<file path="src/rtl/sap_pkg.sv">
// Shared SAP-1 definitions: the control-word bit positions, opcodes, the
// idle (NOP) control word and the control-word type. No ports.
package sap_pkg;

   localparam int CW_W = 12;

   // Control-word bit positions. A _N suffix marks an active-low bit.
   localparam int CP   = 11;
   localparam int EP   = 10;
   localparam int LM_N = 9;
   localparam int CE_N = 8;
   localparam int LI_N = 7;
   localparam int EI_N = 6;
   localparam int LA_N = 5;
   localparam int EA   = 4;
   localparam int SU   = 3;
   localparam int EU   = 2;
   localparam int LB_N = 1;
   localparam int LO_N = 0;

   localparam logic [3:0] OP_LDA  = 4'd0;
   localparam logic [3:0] OP_ADD  = 4'd1;
   localparam logic [3:0] OP_SUB  = 4'd2;
   localparam logic [3:0] OP_OUT  = 4'd14;
   localparam logic [3:0] OP_HALT = 4'd15;

   typedef logic [CW_W-1:0] control_word_t;

   // Every enable inactive: no loads, no bus drivers.
   localparam control_word_t NOP_WORD = 12'b0011_1110_0011;

endpackage

</file>
<file path="src/rtl/sap_fetch_unit_if.sv">
// Fetch-unit signal bundle between the controller/W-bus side (master) and
// the fetch unit (slave).
//   control_word  controller -> fetch   12-bit decoded control word
//   bus_in        W-bus      -> fetch   resolved bus value
//   bus_out/bus_oe/bus_conflict         fetch unit's bus drive and status
//   instruction/halted                  opcode and sticky halt to controller
//   prog_en/prog_we/prog_addr/prog_data RAM programming port
interface sap_fetch_unit_if
   import sap_pkg::*;
#(
   parameter int ADDR_W = 4,
   parameter int DATA_W = 8
);
   control_word_t     control_word;
   logic [DATA_W-1:0] bus_in;
   logic [DATA_W-1:0] bus_out;
   logic              bus_oe;
   logic              bus_conflict;
   logic [3:0]        instruction;
   logic              halted;
   logic              prog_en;
   logic              prog_we;
   logic [ADDR_W-1:0] prog_addr;
   logic [DATA_W-1:0] prog_data;

   modport master (
      output control_word, bus_in, prog_en, prog_we, prog_addr, prog_data,
      input  bus_out, bus_oe, bus_conflict, instruction, halted
   );

   modport slave (
      input  control_word, bus_in, prog_en, prog_we, prog_addr, prog_data,
      output bus_out, bus_oe, bus_conflict, instruction, halted
   );
endinterface

</file>
<file path="src/rtl/sap_ram16x8.sv">
// Program/data RAM: one clocked write port, one asynchronous read port.
// Contents are not affected by reset.
//   clock        write clock
//   we/waddr/wdata  write port
//   raddr/rdata     combinational read port
module sap_ram16x8 #(
   parameter int ADDR_W = 4,
   parameter int DATA_W = 8
) (
   input  logic              clock,
   input  logic              we,
   input  logic [ADDR_W-1:0] waddr,
   input  logic [DATA_W-1:0] wdata,
   input  logic [ADDR_W-1:0] raddr,
   output logic [DATA_W-1:0] rdata
);
   logic [DATA_W-1:0] mem [2**ADDR_W];

   always_ff @(posedge clock) begin
      if (we) mem[waddr] <= wdata;
   end

   assign rdata = mem[raddr];
endmodule

</file>
<file path="src/rtl/sap_fetch_unit.sv">
// SAP-1 instruction-fetch stage: PC, MAR, RAM, IR, halt flag and W-bus mux,
// all decoded from the controller's control word.
//   clock  system clock (posedge)
//   reset  synchronous, active-high
//   bus    sap_fetch_unit_if slave: control word, W-bus in/out, opcode,
//          halt status and RAM programming port
module sap_fetch_unit
   import sap_pkg::*;
#(
   parameter int ADDR_W = 4,
   parameter int DATA_W = 8
) (
   input  logic             clock,
   input  logic             reset,
   sap_fetch_unit_if.slave  bus
);
   logic [ADDR_W-1:0] pc;
   logic [ADDR_W-1:0] mar;
   logic [DATA_W-1:0] ir;
   logic              halted_q;
   logic [DATA_W-1:0] ram_rdata;

   logic cpu_active;
   logic en_pc, en_ram, en_ir;
   logic unused_cw_bits;

   control_word_t cw;
   assign cw = bus.control_word;

   // Bits consumed by the accumulator/B/output stages, not here.
   assign unused_cw_bits = ^{cw[LA_N], cw[EA], cw[SU], cw[EU], cw[LB_N], cw[LO_N]};

   // Program mode and halt both mask the whole control word.
   assign cpu_active = !bus.prog_en && !halted_q;
   assign en_pc  = cpu_active && cw[EP];
   assign en_ram = cpu_active && !cw[CE_N];
   assign en_ir  = cpu_active && !cw[EI_N];

   sap_ram16x8 #(.ADDR_W(ADDR_W), .DATA_W(DATA_W)) u_ram (
      .clock (clock),
      .we    (bus.prog_en && bus.prog_we),
      .waddr (bus.prog_addr),
      .wdata (bus.prog_data),
      .raddr (mar),
      .rdata (ram_rdata)
   );

   always_comb begin
      bus.bus_out = '0;
      if (en_pc)       bus.bus_out = DATA_W'(pc);
      else if (en_ram) bus.bus_out = ram_rdata;
      else if (en_ir)  bus.bus_out = DATA_W'(ir[ADDR_W-1:0]);
   end

   assign bus.bus_oe       = en_pc || en_ram || en_ir;
   assign bus.bus_conflict = (en_pc && en_ram) || (en_pc && en_ir) || (en_ram && en_ir);
   assign bus.instruction  = ir[DATA_W-1 -: 4];
   assign bus.halted       = halted_q;

   always_ff @(posedge clock) begin
      if (reset) begin
         pc       <= '0;
         mar      <= '0;
         ir       <= '0;
         halted_q <= 1'b0;
      end else if (cpu_active) begin
         if (cw[CP])    pc  <= pc + ADDR_W'(1);
         if (!cw[LM_N]) mar <= bus.bus_in[ADDR_W-1:0];
         if (!cw[LI_N]) begin
            ir <= bus.bus_in;
            if (bus.bus_in[DATA_W-1 -: 4] == OP_HALT) halted_q <= 1'b1;
         end
      end
   end
endmodule

</file>
<file path="src/flat_wrapper.sv">
// flat-port wrapper written by rule: the top's interface ports become plain ports
module sap_fetch_unit_flat import sap_pkg::*;
#(
   parameter int ADDR_W = 4,
   parameter int DATA_W = 8
)
  (clock, reset, bus_control_word, bus_bus_in, bus_prog_en, bus_prog_we, bus_prog_addr, bus_prog_data, bus_bus_out, bus_bus_oe, bus_bus_conflict, bus_instruction, bus_halted);
  sap_fetch_unit_if #(.ADDR_W(ADDR_W), .DATA_W(DATA_W)) bus_i ();
  input  logic clock;
  input  logic reset;
  input wire logic [$bits(bus_i.control_word)-1:0] bus_control_word;
  input wire logic [$bits(bus_i.bus_in)-1:0] bus_bus_in;
  input wire logic [$bits(bus_i.prog_en)-1:0] bus_prog_en;
  input wire logic [$bits(bus_i.prog_we)-1:0] bus_prog_we;
  input wire logic [$bits(bus_i.prog_addr)-1:0] bus_prog_addr;
  input wire logic [$bits(bus_i.prog_data)-1:0] bus_prog_data;
  output wire logic [$bits(bus_i.bus_out)-1:0] bus_bus_out;
  output wire logic [$bits(bus_i.bus_oe)-1:0] bus_bus_oe;
  output wire logic [$bits(bus_i.bus_conflict)-1:0] bus_bus_conflict;
  output wire logic [$bits(bus_i.instruction)-1:0] bus_instruction;
  output wire logic [$bits(bus_i.halted)-1:0] bus_halted;
  assign bus_i.control_word = bus_control_word;
  assign bus_i.bus_in = bus_bus_in;
  assign bus_i.prog_en = bus_prog_en;
  assign bus_i.prog_we = bus_prog_we;
  assign bus_i.prog_addr = bus_prog_addr;
  assign bus_i.prog_data = bus_prog_data;
  assign bus_bus_out = bus_i.bus_out;
  assign bus_bus_oe = bus_i.bus_oe;
  assign bus_bus_conflict = bus_i.bus_conflict;
  assign bus_instruction = bus_i.instruction;
  assign bus_halted = bus_i.halted;
  sap_fetch_unit #(.ADDR_W(ADDR_W), .DATA_W(DATA_W)) u_core (.clock(clock), .reset(reset), .bus(bus_i));
endmodule
</file>
<file path="config.mk">
export PLATFORM = ihp-sg13g2
export DESIGN_NAME = sap_fetch_unit_flat
export DESIGN_NICKNAME = d
export VERILOG_FILES = /design/src/rtl/sap_pkg.sv /design/src/rtl/sap_fetch_unit_if.sv /design/src/rtl/sap_ram16x8.sv /design/src/rtl/sap_fetch_unit.sv /design/src/flat_wrapper.sv
export SDC_FILE = /design/constraint.sdc
export NUM_CORES = 1
export LEC_CHECK = 0
export ABC_AREA = 1
export BUFFER_PORTS_ARGS = -buffer_cell sg13g2_buf_4
export CORE_ASPECT_RATIO = 0.75
export CORE_UTILIZATION = 50
export CTS_CLUSTER_SIZE = 8
export DETAILED_ROUTE_END_ITERATION = 12
export PLACE_DENSITY = 0.74
export SLEW_MARGIN = 25
export SYNTH_ARGS = -nofsm -noshare
export SYNTH_HDL_FRONTEND = slang
export SYNTH_SLANG_ARGS = --single-unit
</file>
<file path="constraint.sdc">
create_clock -name clock -period 1.1 [get_ports clock]
set_clock_uncertainty 0.1 [all_clocks]
set_input_delay 0.11 -clock clock [delete_from_list [all_inputs] [get_ports clock]]
set_output_delay 0.11 -clock clock [all_outputs]
set_load 0.05 [all_outputs]
</file>
; Yosys cells after proc, flatten, opt, wreduce, memory -nomap -nowiden
; Memories as Yosys holds them, arrays and structs flattened. A register that Yosys moved wholly into a read port is not among the register bits.
; Cells that the tools add are included.
[classes]
n_addsub = 1
n_eq_ne = 1
n_mux = 7
bitwise_logic = 2
n_reduce_logical = 20
[op_table]
columns = operator, n
row1 = $mux W8, 2
row2 = $mux W4, 3
row3 = $logic_and A1 B1 Y1, 8
row4 = $reduce_and A2 Y1, 3
row5 = $add A4 B1 Y4 const B, 1
row6 = $eq A4 B4 Y1 const B, 1
row7 = $logic_not A1 Y1, 4
row8 = $logic_or A1 B1 Y1, 4
row9 = $reduce_and A3 Y1, 1
row10 = $mux W1, 2
row11 = $not A1 Y1, 2
[totals]
regBits = 17
ram_bits = 128
in_bits = 36
output_inout_bits = 15
n_memories = 1
[mem_list]
columns = memory, depth, width, rd, rd_ports_with_merged_regs, write_ports, line_no
row1 = u_core.u_ram.mem, 16, 8, 1, 1, 1, sap_ram16x8.sv:17  ; logic [DATA_W-1:0] mem [2**ADDR_W];

; Depth between registers and ports, before layout
; Gate-level depths: netlist of the first run.
[depth]
word_depth = 6
ltp_mapped = 11

; Modules after synthesis
; A second synthesis of the first run with hierarchy kept.
[hier_totals]
hier_cells = 902
hier_area_um2 = 13452.0
[modules_own_cells]
columns = mod, n_inst, cells_each, area_each_um2
row1 = sap_ram16x8, 1, 780, 11753.7
row2 = sap_fetch_unit, 1, 122, 1698.3

; Least setup slack after synthesis of the first run
; OpenSTA, ideal clock, no wires.
[synth_timing]
path_kind = flip-flop to output port
from = register u_core.halted_q (netlist: u_core.bus.halted)
to = output port bus_bus_conflict
arrival_ns = 1.112
required_ns = 0.890
setup_slack_ns = -0.222
stages_incl_launch_ff = 6
path_buffers = 0
path_cell_list = dfrbpq_1 -> nor2_2 -> nand2_1 -> inv_1 -> nor2_1 -> o21ai_1
[synth_via]
elab_chain_len = 6
word_cells_on_any_way = 10
cone_classes = reduce/logical (10)
[synth_lines]
columns = element, line_no
row1 = start: declaration, sap_fetch_unit.sv:20  ; logic halted_q;
row2 = start signal: assignment, sap_fetch_unit.sv:65  ; halted_q <= 1'b0;
row3 = start signal: assignment, sap_fetch_unit.sv:71  ; if (bus.bus_in[DATA_W-1 -: 4] == OP_HALT) halted_q <= 1'b1;
row4 = $logic_not A1 Y1 *, sap_fetch_unit.sv:34  ; assign cpu_active = !bus.prog_en && !halted_q;
row5 = $logic_and A1 B1 Y1 *, sap_fetch_unit.sv:34
row6 = $logic_and A1 B1 Y1 (on tied branches), "sap_fetch_unit.sv:35, sap_fetch_unit.sv:36, sap_fetch_unit.sv:37"
row7 = $logic_and A1 B1 Y1, sap_fetch_unit.sv:56  ; assign bus.bus_conflict = (en_pc && en_ram) || (en_pc && en_ir) || (en_ram && en_ir);
row8 = $logic_or A1 B1 Y1, sap_fetch_unit.sv:56
row9 = $logic_or A1 B1 Y1 *, sap_fetch_unit.sv:56
row10 = end: declaration, flat_wrapper.sv:19  ; output wire logic [$bits(bus_i.bus_conflict)-1:0] bus_bus_conflict;
; Every way passes the cells marked *; elsewhere a longest branch is shown, timed or not.

==> summary.txt, run 1 <==
Power and ir drop
  – Overall Power: 0.0170 W
  – Peak supply drop: 18.5 mV
  – PD cells: 904 nW/um2
  – Pleak: 646 nW

Synth
  – Yosys reg bits: 149
  – Top post-synthesis cells by area: dfrbpq_1 (54%), o21ai_1 (12%), nand2_1 (9.5%)
  – Mapped cell area: 13500 um2
  – Synth warn: 1
  – Largest area contributor in the netlist: dfrbpq_1
  – Synth unique cells: 22
  – Synth Instances: 876
  – Yosys top cell area share: 54.2%
  – Synthesized area per cell: 15.4 um2
  – Post-synthesis sequential area ratio: 54.2%

Worst setup path
  – Required time worst endpoint: 890 ps
  – Reg2Reg Setup Slack: -270 ps
  – CP bufs+invs: 3
  – R2r startpoint: u_core.bus.halted
  – Critical path arrival: 1430 ps
  – Critical path's slowest cell: dfrbpq_2
  – Crit path max-delay family: simple AND/OR/NAND/NOR gates
  – Critical Path Source Type: flop
  – Worst-path cell chain: buf_8 -> buf_8 -> nand2_1 -> nand3_1 -> nand3_1 -> nand3_1 -> nand2_1 -> nand2_1 -> a21oi_2 -> buf_8
  – Worst-path maximum fanout: 8
  – Worst Setup End Kind: output pin
  – Crit path kind: flop to output pin
  – CP peak stage delay: 210 ps

Place
  – Post-Place Cells: 1128
  – PortBufs: 44
  – GPL Wtd Cong: 0.481
  – Dpl cell area: 16100 um2
  – Post-DP HPWL: 19.6 mm

Drt
  – Number of routed nets with antenna violations: 0
  – Final wirelength: 28.3 mm
  – Via count: 6689
  – Metal4 wire len: 858 um
  – Metal2 WL: 14.8 mm
  – Drt first pass iters: 4
  – Wirelength per Cell: 23.1 um
  – Drt drc: 0
  – Metal3 WL: 12.6 mm
  – 1st-iter DRT viols: 355
  – Vias per cell: 5.46

Clock network
  – H-tree Lvls: 5
  – CTS Sinks: 149
  – Worst-case clock buffer depth: 3
  – Reg clk slew, reported paths: 30 ps
  – Clock latency at the later pin of the worst-skew pair: 370 ps
  – CTS tree: built
  – Clock Tree Root: buf_8
  – TritonCTS buffer count: 49

Global route
  – Largest net degree at the start of global routing: 17
  – GR Overflow Total: 0
  – First-pass GRT wire length: 43.0 mm
  – Antenna violations before repair: 0
  – Gr usage total: 9.34%
  – Vias in the first global route: 6731

Cells and area
  – Flip-flop and latch area: 7300 um2
  – Post-layout util: 71.0%
  – Area of the multi-input gates: 5070 um2
  – Syn-to-layout area delta: 39.5%
  – Non-filler instance count after layout: 1226
  – Share of layout cells above drive strength 1: 22.7%
  – Fillcell total: 1174
  – Commonest non-fill, non-tap cell in the layout: o21ai_1
  – Final nets: 1253
  – Diode count: 0
  – Final instance area: 18800 um2
  – Commonest non-fill, non-tap cells in the layout: o21ai_1 (175), nand2_1 (165), tiehi (149)

Timing
  – Setup tns final: -6500 ps
  – Count of final setup violators: 28
  – Final min period: 1640 ps
  – Max-fanout violation count: 1
  – Final Hold Viols: 0
  – Max Freq: 0.610 GHz
  – Worst slew pin tran: 253 ps
  – Final WS setup: -540 ps
  – Relative slew slack: 89.9%
  – Tcrit/Tclk final: 149%
  – RSZ-0062 raised after global routing: true
  – Slew Limit Fails: 0

Floorplanning
  – Die Ht: 177 um
  – Tapcells: 0
  – Initial Utilization: 50.9%
  – Die area: 39800 um2
  – Core Footprint: 26500 um2
  – I/O pin count: 51
  – Die span in x: 225 um
  – Std-Cell Rows: 37

Min path
  – Hold Crit Class: input pin to flop
  – Min-delay src: bus_prog_addr[3]

Run status
  – Status: finished with violations
  – Failing checks: max-fanout violations, negative setup slack

Job
  – Max-cap violations: 0
==> power breakdown <==
part / internal [W] / total, W / switching [W]
logic: 0.000859 / 0.00185 / 0.000988
clock network: 0.00434 / 0.00629 / 0.00195
registers: 0.00852 / 0.00884 / 0.000318
total: 0.0137 / 0.0170 / 0.00326
==> cells in the mapped netlist (all sizes together) <==
library cell and count:
nand2b 25, nand3 68, o21ai 175, and3 4
tiehi 1, nor3 6, dfrbpq 149, nor4 4
inv 104, buf 55, nor2 17, nor2b 6
nand2 200, a21oi 62
==> what timing repair did <==
action,in CTS,in global routing
pin swaps,22,25
hold endpoints to repair,43,0
gates resized for setup,54,48
hold buffers,18,0
setup buffers,7,16
endpoints found under the setup margin,10,22
==> per-stage QoR <==
step                      hold slack (ps)  worst slack [ps]
after floorplan                      62.7             -95.6
after global placement                172              -212
after detailed placement              169              -255
after CTS                            2.80              -526
after global routing                 27.2              -631
final                                24.9              -540
==> cells by family (layout without fill, tap and decap cells) <==
kind of cell / count (synthesis) / in the layout / share of synthesized area, %
compound gates: 237 / 237 / 16.0
buf+inv: 159 / 361 / 9.28
flops: 149 / 149 / 54.2
other cells: 1 / 149 / 0.0539
simple gates: 330 / 330 / 20.5
==> area by class of cell <==
cell class / instances / area share, %
Inverter: 104 / 3.40
Tie cell: 149 / 5.76
Clock inverter: 11 / 0.319
Clock buffer: 49 / 8.01
Timing Repair Buffer: 197 / 16.7
Sequential cell: 149 / 38.9
Multi-Input combinational cell: 567 / 27.0
==> worst paths after layout <==
| check | endpoint | cells after the start |
|---|---|---|
| worst max register to register | u_core.pc[3] | 15 |
| worst max-delay path | bus_bus_out[3] | 10 |
| worst min-delay path | u_core.u_ram.mem[6][0] | 5 |
| worst min register to register | u_core.u_ram.mem[2][6] | 2 |
==> metal layers <==
layer	track usage, %	vias up	part of all wire (%)
Metal5	0	-	0
Metal4	0.0791	0	3.0
Metal3	15.2	155	45
Metal2	23.0	3018	52
Metal1	-	3516	-
==> flip-flops by register name, summed over array words and instances (netlist names), named ones only <==
register           count
u_core.u_ram.mem     128
u_core.ir              8
u_core.mar             4
u_core.pc              4
u_core.bus.halted      1
==> worst register-to-register path, delay by kind of cell (launching register included) <==
kind | cells | stage delay [ps]
buffers and inverters | 8 | 500
AO/OA/AOI/OAI | 2 | 140
AND/OR/NAND/NOR | 5 | 320
flip-flops | 1 | 190
Power figures use the tool's default switching activity.
==> run 2, diff against run 1 <==
--- a/config.mk
+++ b/config.mk
@@ -5,7 +5,6 @@
 export SDC_FILE = /design/constraint.sdc
 export NUM_CORES = 1
 export LEC_CHECK = 0
-export ABC_AREA = 1
 export BUFFER_PORTS_ARGS = -buffer_cell sg13g2_buf_4
 export CORE_ASPECT_RATIO = 0.75
 export CORE_UTILIZATION = 50
==> summary.txt, run 2 <==
Synth
  – Top cells by count, synth: dfrbpq_1 (149), mux2_1 (136)
  – Mapped cell area: 13100 um2
  – Synthesized area per cell: 23.6 um2
  – Primary FF master, synth: dfrbpq_1
  – Count leader, synth: dfrbpq_1
  – Post-synthesis sequential area ratio: 55.6%
  – Synth unique cells: 28
  – Synth warn: 1
  – Yosys top cell area share: 55.6%
  – Synth Instances: 555
  – Top post-synthesis cells by area: dfrbpq_1 (56%), mux2_1 (19%), mux4_1 (7.0%)
  – Largest area contributor in the netlist: dfrbpq_1
  – Yosys reg bits: 149

Worst setup path
  – Worst Setup End Kind: output pin
  – Crit path kind: flop to output pin
  – Worst-path maximum fanout: 6
  – Required time worst endpoint: 890 ps
  – Critical path arrival: 1430 ps
  – R2R depth: 8
  – Critical Path Source Type: flop

Min path
  – Cell count of the worst hold path: 4
  – Hold Crit Class: input pin to flop

Cells and area
  – Area of the multi-input gates: 5180 um2
  – Commonest non-fill, non-tap cell in the layout: tiehi
  – Diode count: 0
  – Max FFs per register: 128
  – Flip-flop and latch area: 7310 um2
  – Syn-to-layout area delta: 34.2%
  – Fillcell total: 1069
  – Non-filler instance count after layout: 856
  – Most flop-heavy register: u_core.u_ram.mem
  – Share of layout cells above drive strength 1: 22.9%
  – Commonest non-fill, non-tap cells in the layout: tiehi (149), dfrbpq_1 (145), mux2_1 (134)
  – Final nets: 882
  – Top Registers: u_core.u_ram.mem x128, u_core.ir x8
  – Post-layout util: 69.3%

Timing
  – Max-fanout violation count: 1
  – Final Hold Viols: 0
  – Final WS setup: -541 ps
  – Worst slew pin tran: 246 ps
  – Slew Limit Fails: 0
  – Tcrit/Tclk final: 149%
  – RSZ-0062 raised after global routing: true
  – Max Freq: 0.610 GHz
  – Count of final setup violators: 26
  – Relative slew slack: 90.2%
  – Final min period: 1640 ps

Drt
  – Via count: 4951
  – Vias per cell: 5.78
  – 1st-iter DRT viols: 266
  – Drt first pass iters: 4
  – Final wirelength: 25.2 mm
  – Number of routed nets with antenna violations: 0
  – Wirelength per Cell: 29.4 um
  – Drt drc: 0

Global route
  – Largest net degree at the start of global routing: 17
  – GR Overflow Total: 0
  – Vias in the first global route: 5354
  – Gr usage total: 8.74%
  – First-pass GRT wire length: 38.4 mm
  – Antenna violations before repair: 0

Clock network
  – TritonCTS buffer count: 49
  – Reg clk slew, reported paths: 30 ps
  – CTS tree: built
  – Clock Tree Root: buf_8
  – Clock latency at the later pin of the worst-skew pair: 370 ps
  – CTS Sinks: 149
  – H-tree Lvls: 5
  – Worst-case clock buffer depth: 3

Place
  – GPL Wtd Cong: 0.449
  – Post-Place Cells: 764
  – Post-DP HPWL: 17.5 mm
  – PortBufs: 44

Floorplanning
  – Die span in x: 222 um
  – Core Footprint: 25400 um2
  – I/O pin count: 51
  – Die Ht: 175 um
  – Tapcells: 0
  – Initial Utilization: 51.7%
  – Std-Cell Rows: 36
  – Die area: 38900 um2

Power and ir drop
  – Peak supply drop: 10.5 mV
  – PD cells: 951 nW/um2
  – Pleak: 654 nW

Run status
  – Failing checks: max-fanout violations, negative setup slack
  – Status: finished with violations

Job
  – Max-cap violations: 0
-- run 2: cell types whose count changed in the layout (fill, tap and decap cells not counted), sizes merged, moves of 6 or more --
cell / delta
nand2: -170
o21ai: -148
mux2: +136
inv: -99
nand3: -58
buf: -45
a21oi: -43
mux4: +24
a22oi: +11
nand4: +6
nor2: +6
-- run 2: path summary, 6_finish.rpt --
kind	startpoint	to	slack (ps)
worst min register to register	u_core.ir[4]	u_core.ir[4]	200
worst max register to register	u_core.bus.halted	u_core.pc[3]	-100
worst min-delay path	bus_prog_addr[2]	u_core.u_ram.mem[3][6]	20
worst max-delay path	flop	bus_bus_out[1]	-540
-- run 2: per-layer routing --
| layer | wire length (um) | part of all wire, % | global-route usage [%] |
|---|---|---|---|
| Metal5 | 76 | 0.30 | 0 |
| Metal4 | 779 | 3.1 | 0.167 |
| Metal3 | 11300 | 45 | 14.5 |
| Metal2 | 13000 | 52 | 20.9 |
-- run 2: timing repair --
item / 4_1_cts / 5_1_grt
endpoints found under the hold margin: 78 / 0
gates resized for setup: 34 / 33
setup buffers: 8 / 4
hold buffers: 20 / 0
pin swaps: 10 / 20
setup endpoints to repair: 13 / 31
-- run 2: logic make-up (layout without fill, tap and decap cells) --
kind of cell,after synthesis,in the layout,share of synthesized area (%)
muxes,160,160,25.8
buffers and inverters,66,219,6.08
and+or+nand+nor,117,117,7.84
xor gates and xnor gates,4,4,0.442
other,1,149,0.0553
DFF,149,149,55.6
AOI/OAI and AO/OA,58,58,4.20
-- run 2: area by class of cell --
class                      count  area share, %
clock buffer                  50           8.58
clock inverter                11          0.340
inverter                       5          0.154
multi-input combinational    339           29.4
sequential                   149           41.5
tie                          149           6.14
timing repair buffer         153           13.9
-- run 2: worst max-delay path: stages (launching register included) --
cell	delay, ps
dfrbpq_2	220
buf_8	110
buf_16	80
buf_1	80
o21ai_1	70
a22oi_1	90
nand4_1	180
nand3_1	110
buf_8	110
-- run 2: where the power goes --
group,internal [W],switching (W)
sequential,0.00856,0.000351
combinational,0.000983,0.000595
clock,0.00435,0.00192
total,0.0139,0.00286
-- run 2: per-stage QoR --
| step | area (um2) | setup TNS, ps | hold WS [ps] | worst slack [ps] | power [W] |
|---|---|---|---|---|---|
| after floorplan | 14300 | -732 | 115 | -162 | 0.00991 |
| after global placement | 15200 | -2740 | 161 | -209 | 0.0103 |
| after detailed placement | 15200 | -4640 | 167 | -214 | 0.0104 |
| after CTS | 17400 | -4760 | 6.10 | -558 | 0.0168 |
| after global routing | 17600 | -6760 | 9.67 | -615 | 0.0173 |
| final | 17600 | -5230 | 24.7 | -541 | 0.0168 |
==> run 3, diff against run 2 <==
--- a/config.mk
+++ b/config.mk
@@ -11,6 +11,7 @@
 export CTS_CLUSTER_SIZE = 8
 export DETAILED_ROUTE_END_ITERATION = 12
 export PLACE_DENSITY = 0.74
+export SETUP_SLACK_MARGIN = 0.05
 export SLEW_MARGIN = 25
 export SYNTH_ARGS = -nofsm -noshare
 export SYNTH_HDL_FRONTEND = slang
==> summary.txt, run 3 (same netlist as run 2, synthesis figures left out) <==
Global route
  – Largest net degree at the start of global routing: 17
  – Antenna violations before repair: 0
  – Gr usage total: 8.37%
  – Vias in the first global route: 5275
  – First-pass GRT wire length: 37.2 mm
  – GR Overflow Total: 0

Clock network
  – TritonCTS buffer count: 49
  – Clock latency at the later pin of the worst-skew pair: 370 ps
  – CTS tree: built
  – CTS Sinks: 149
  – Worst-case clock buffer depth: 3
  – H-tree Lvls: 5
  – Reg clk slew, reported paths: 30 ps
  – Clock Tree Root: buf_8

Worst setup path
  – Critical Path Source Type: flop
  – Worst-path maximum fanout: 5
  – Required time worst endpoint: 890 ps
  – Critical path arrival: 1450 ps
  – CP peak stage delay: 240 ps
  – Worst-path cell chain: buf_4 -> mux4_1 -> mux2_1 -> o21ai_1 -> a21oi_2 -> buf_4
  – Crit path kind: flop to output pin
  – Critical path's slowest cell: dfrbpq_2
  – Worst Setup End Kind: output pin
  – Most frequent cell on the critical path: buf_4

Power and ir drop
  – Overall Power: 0.0168 W
  – Pleak: 655 nW
  – Peak supply drop: 11.3 mV
  – PD cells: 958 nW/um2

Floorplanning
  – Die span in x: 222 um
  – Die Ht: 175 um
  – Initial Utilization: 51.7%
  – Core Footprint: 25400 um2
  – Tapcells: 0
  – Std-Cell Rows: 36
  – Die area: 38900 um2
  – I/O pin count: 51

Job
  – Max-cap violations: 0

Cells and area
  – Final nets: 890
  – Post-layout util: 68.8%
  – Commonest non-fill, non-tap cells in the layout: tiehi (149), dfrbpq_1 (145), mux2_1 (135)
  – Top Registers: u_core.u_ram.mem x128, u_core.ir x8
  – Share of layout cells above drive strength 1: 21.2%
  – Max FFs per register: 128
  – Most flop-heavy register: u_core.u_ram.mem
  – Commonest non-fill, non-tap cell in the layout: tiehi
  – Final instance area: 17500 um2
  – Diode count: 0
  – Syn-to-layout area delta: 33.3%

Drt
  – Drt drc: 0
  – Final wirelength: 24.2 mm
  – Wirelength per Cell: 28.1 um
  – Via count: 4871
  – 1st-iter DRT viols: 232
  – Drt first pass iters: 4
  – Number of routed nets with antenna violations: 0
  – Vias per cell: 5.64

Timing
  – Relative slew slack: 90.7%
  – Max-fanout violation count: 1
  – RSZ-0062 raised after global routing: true
  – Max Freq: 0.603 GHz
  – Worst slew pin tran: 232 ps
  – Count of final setup violators: 10
  – Slew Limit Fails: 0
  – Tcrit/Tclk final: 151%
  – Final min period: 1660 ps
  – Final hold slack: 26.4 ps
  – Final WS setup: -559 ps
  – Final Hold Viols: 0

Place
  – Dpl cell area: 15100 um2
  – Post-DP HPWL: 17.5 mm
  – Pre-CTS setup slack: -241 ps
  – PortBufs: 44
  – GPL Wtd Cong: 0.449

Run status
  – Failing checks: max-fanout violations, negative setup slack
  – Status: finished with violations

Min path
  – Hold Crit Class: input pin to flop
## run 3: worst max-delay path, delay by kind of cell, from the launching register on
kind / cells / cell delay [ps]
buffers and inverters: 2 / 260
flip-flops: 1 / 240
multiplexers: 2 / 360
AO/OA/AOI/OAI: 2 / 200
## run 3: where the power goes
part	internal [W]	switching (W)	total, W
clock	0.00435	0.00195	0.00630
sequential	0.00856	0.000353	0.00891
combinational	0.000963	0.000584	0.00155
## run 3: layout make-up
type	count	area (um2)
fill	1065	7920
clock buffer	50	1510
sequential	149	7310
clock inverter	11	59.9
inverter	5	27.2
tie	149	1080
timing repair buffer	161	2390
multi-input combinational	339	5120
## run 3: path summary, 6_finish.rpt
path | slack (ps) | to | from | cells after the start
min | 30 | u_core.u_ram.mem[0][4] | bus_prog_addr[3] | 4
max | -560 | bus_bus_out[5] | flop | 6
max reg2reg | 0 | u_core.pc[3] | u_core.bus.halted | 8
min reg2reg | 200 | u_core.ir[0] | u_core.ir[0] | 2
## run 3: stage by stage
step | cells | setup TNS, ps
floorplan | 703 | -733
global placement | 770 | -4190
detailed placement | 770 | -4520
CTS | 859 | -4640
global route | 864 | -5710
finish | 864 | -4590
## run 3: what timing repair did
item,CTS,global route
setup buffers,8,5
endpoints found under the hold margin,70,1
hold buffers,20,2
resized for setup,24,34
endpoints found under the setup margin,24,29
pin swaps,13,16
## run 3: per-layer routing
metal | vias to the layer above | wire (um) | global-route usage [%] | part of all wire, %
Metal5 | - | 0 | 0 | 0
Metal4 | 0 | 430 | 0 | 1.8
Metal3 | 71 | 11000 | 14.3 | 45
Metal2 | 2235 | 12800 | 19.6 | 53
Metal1 | 2565 | - | - | -
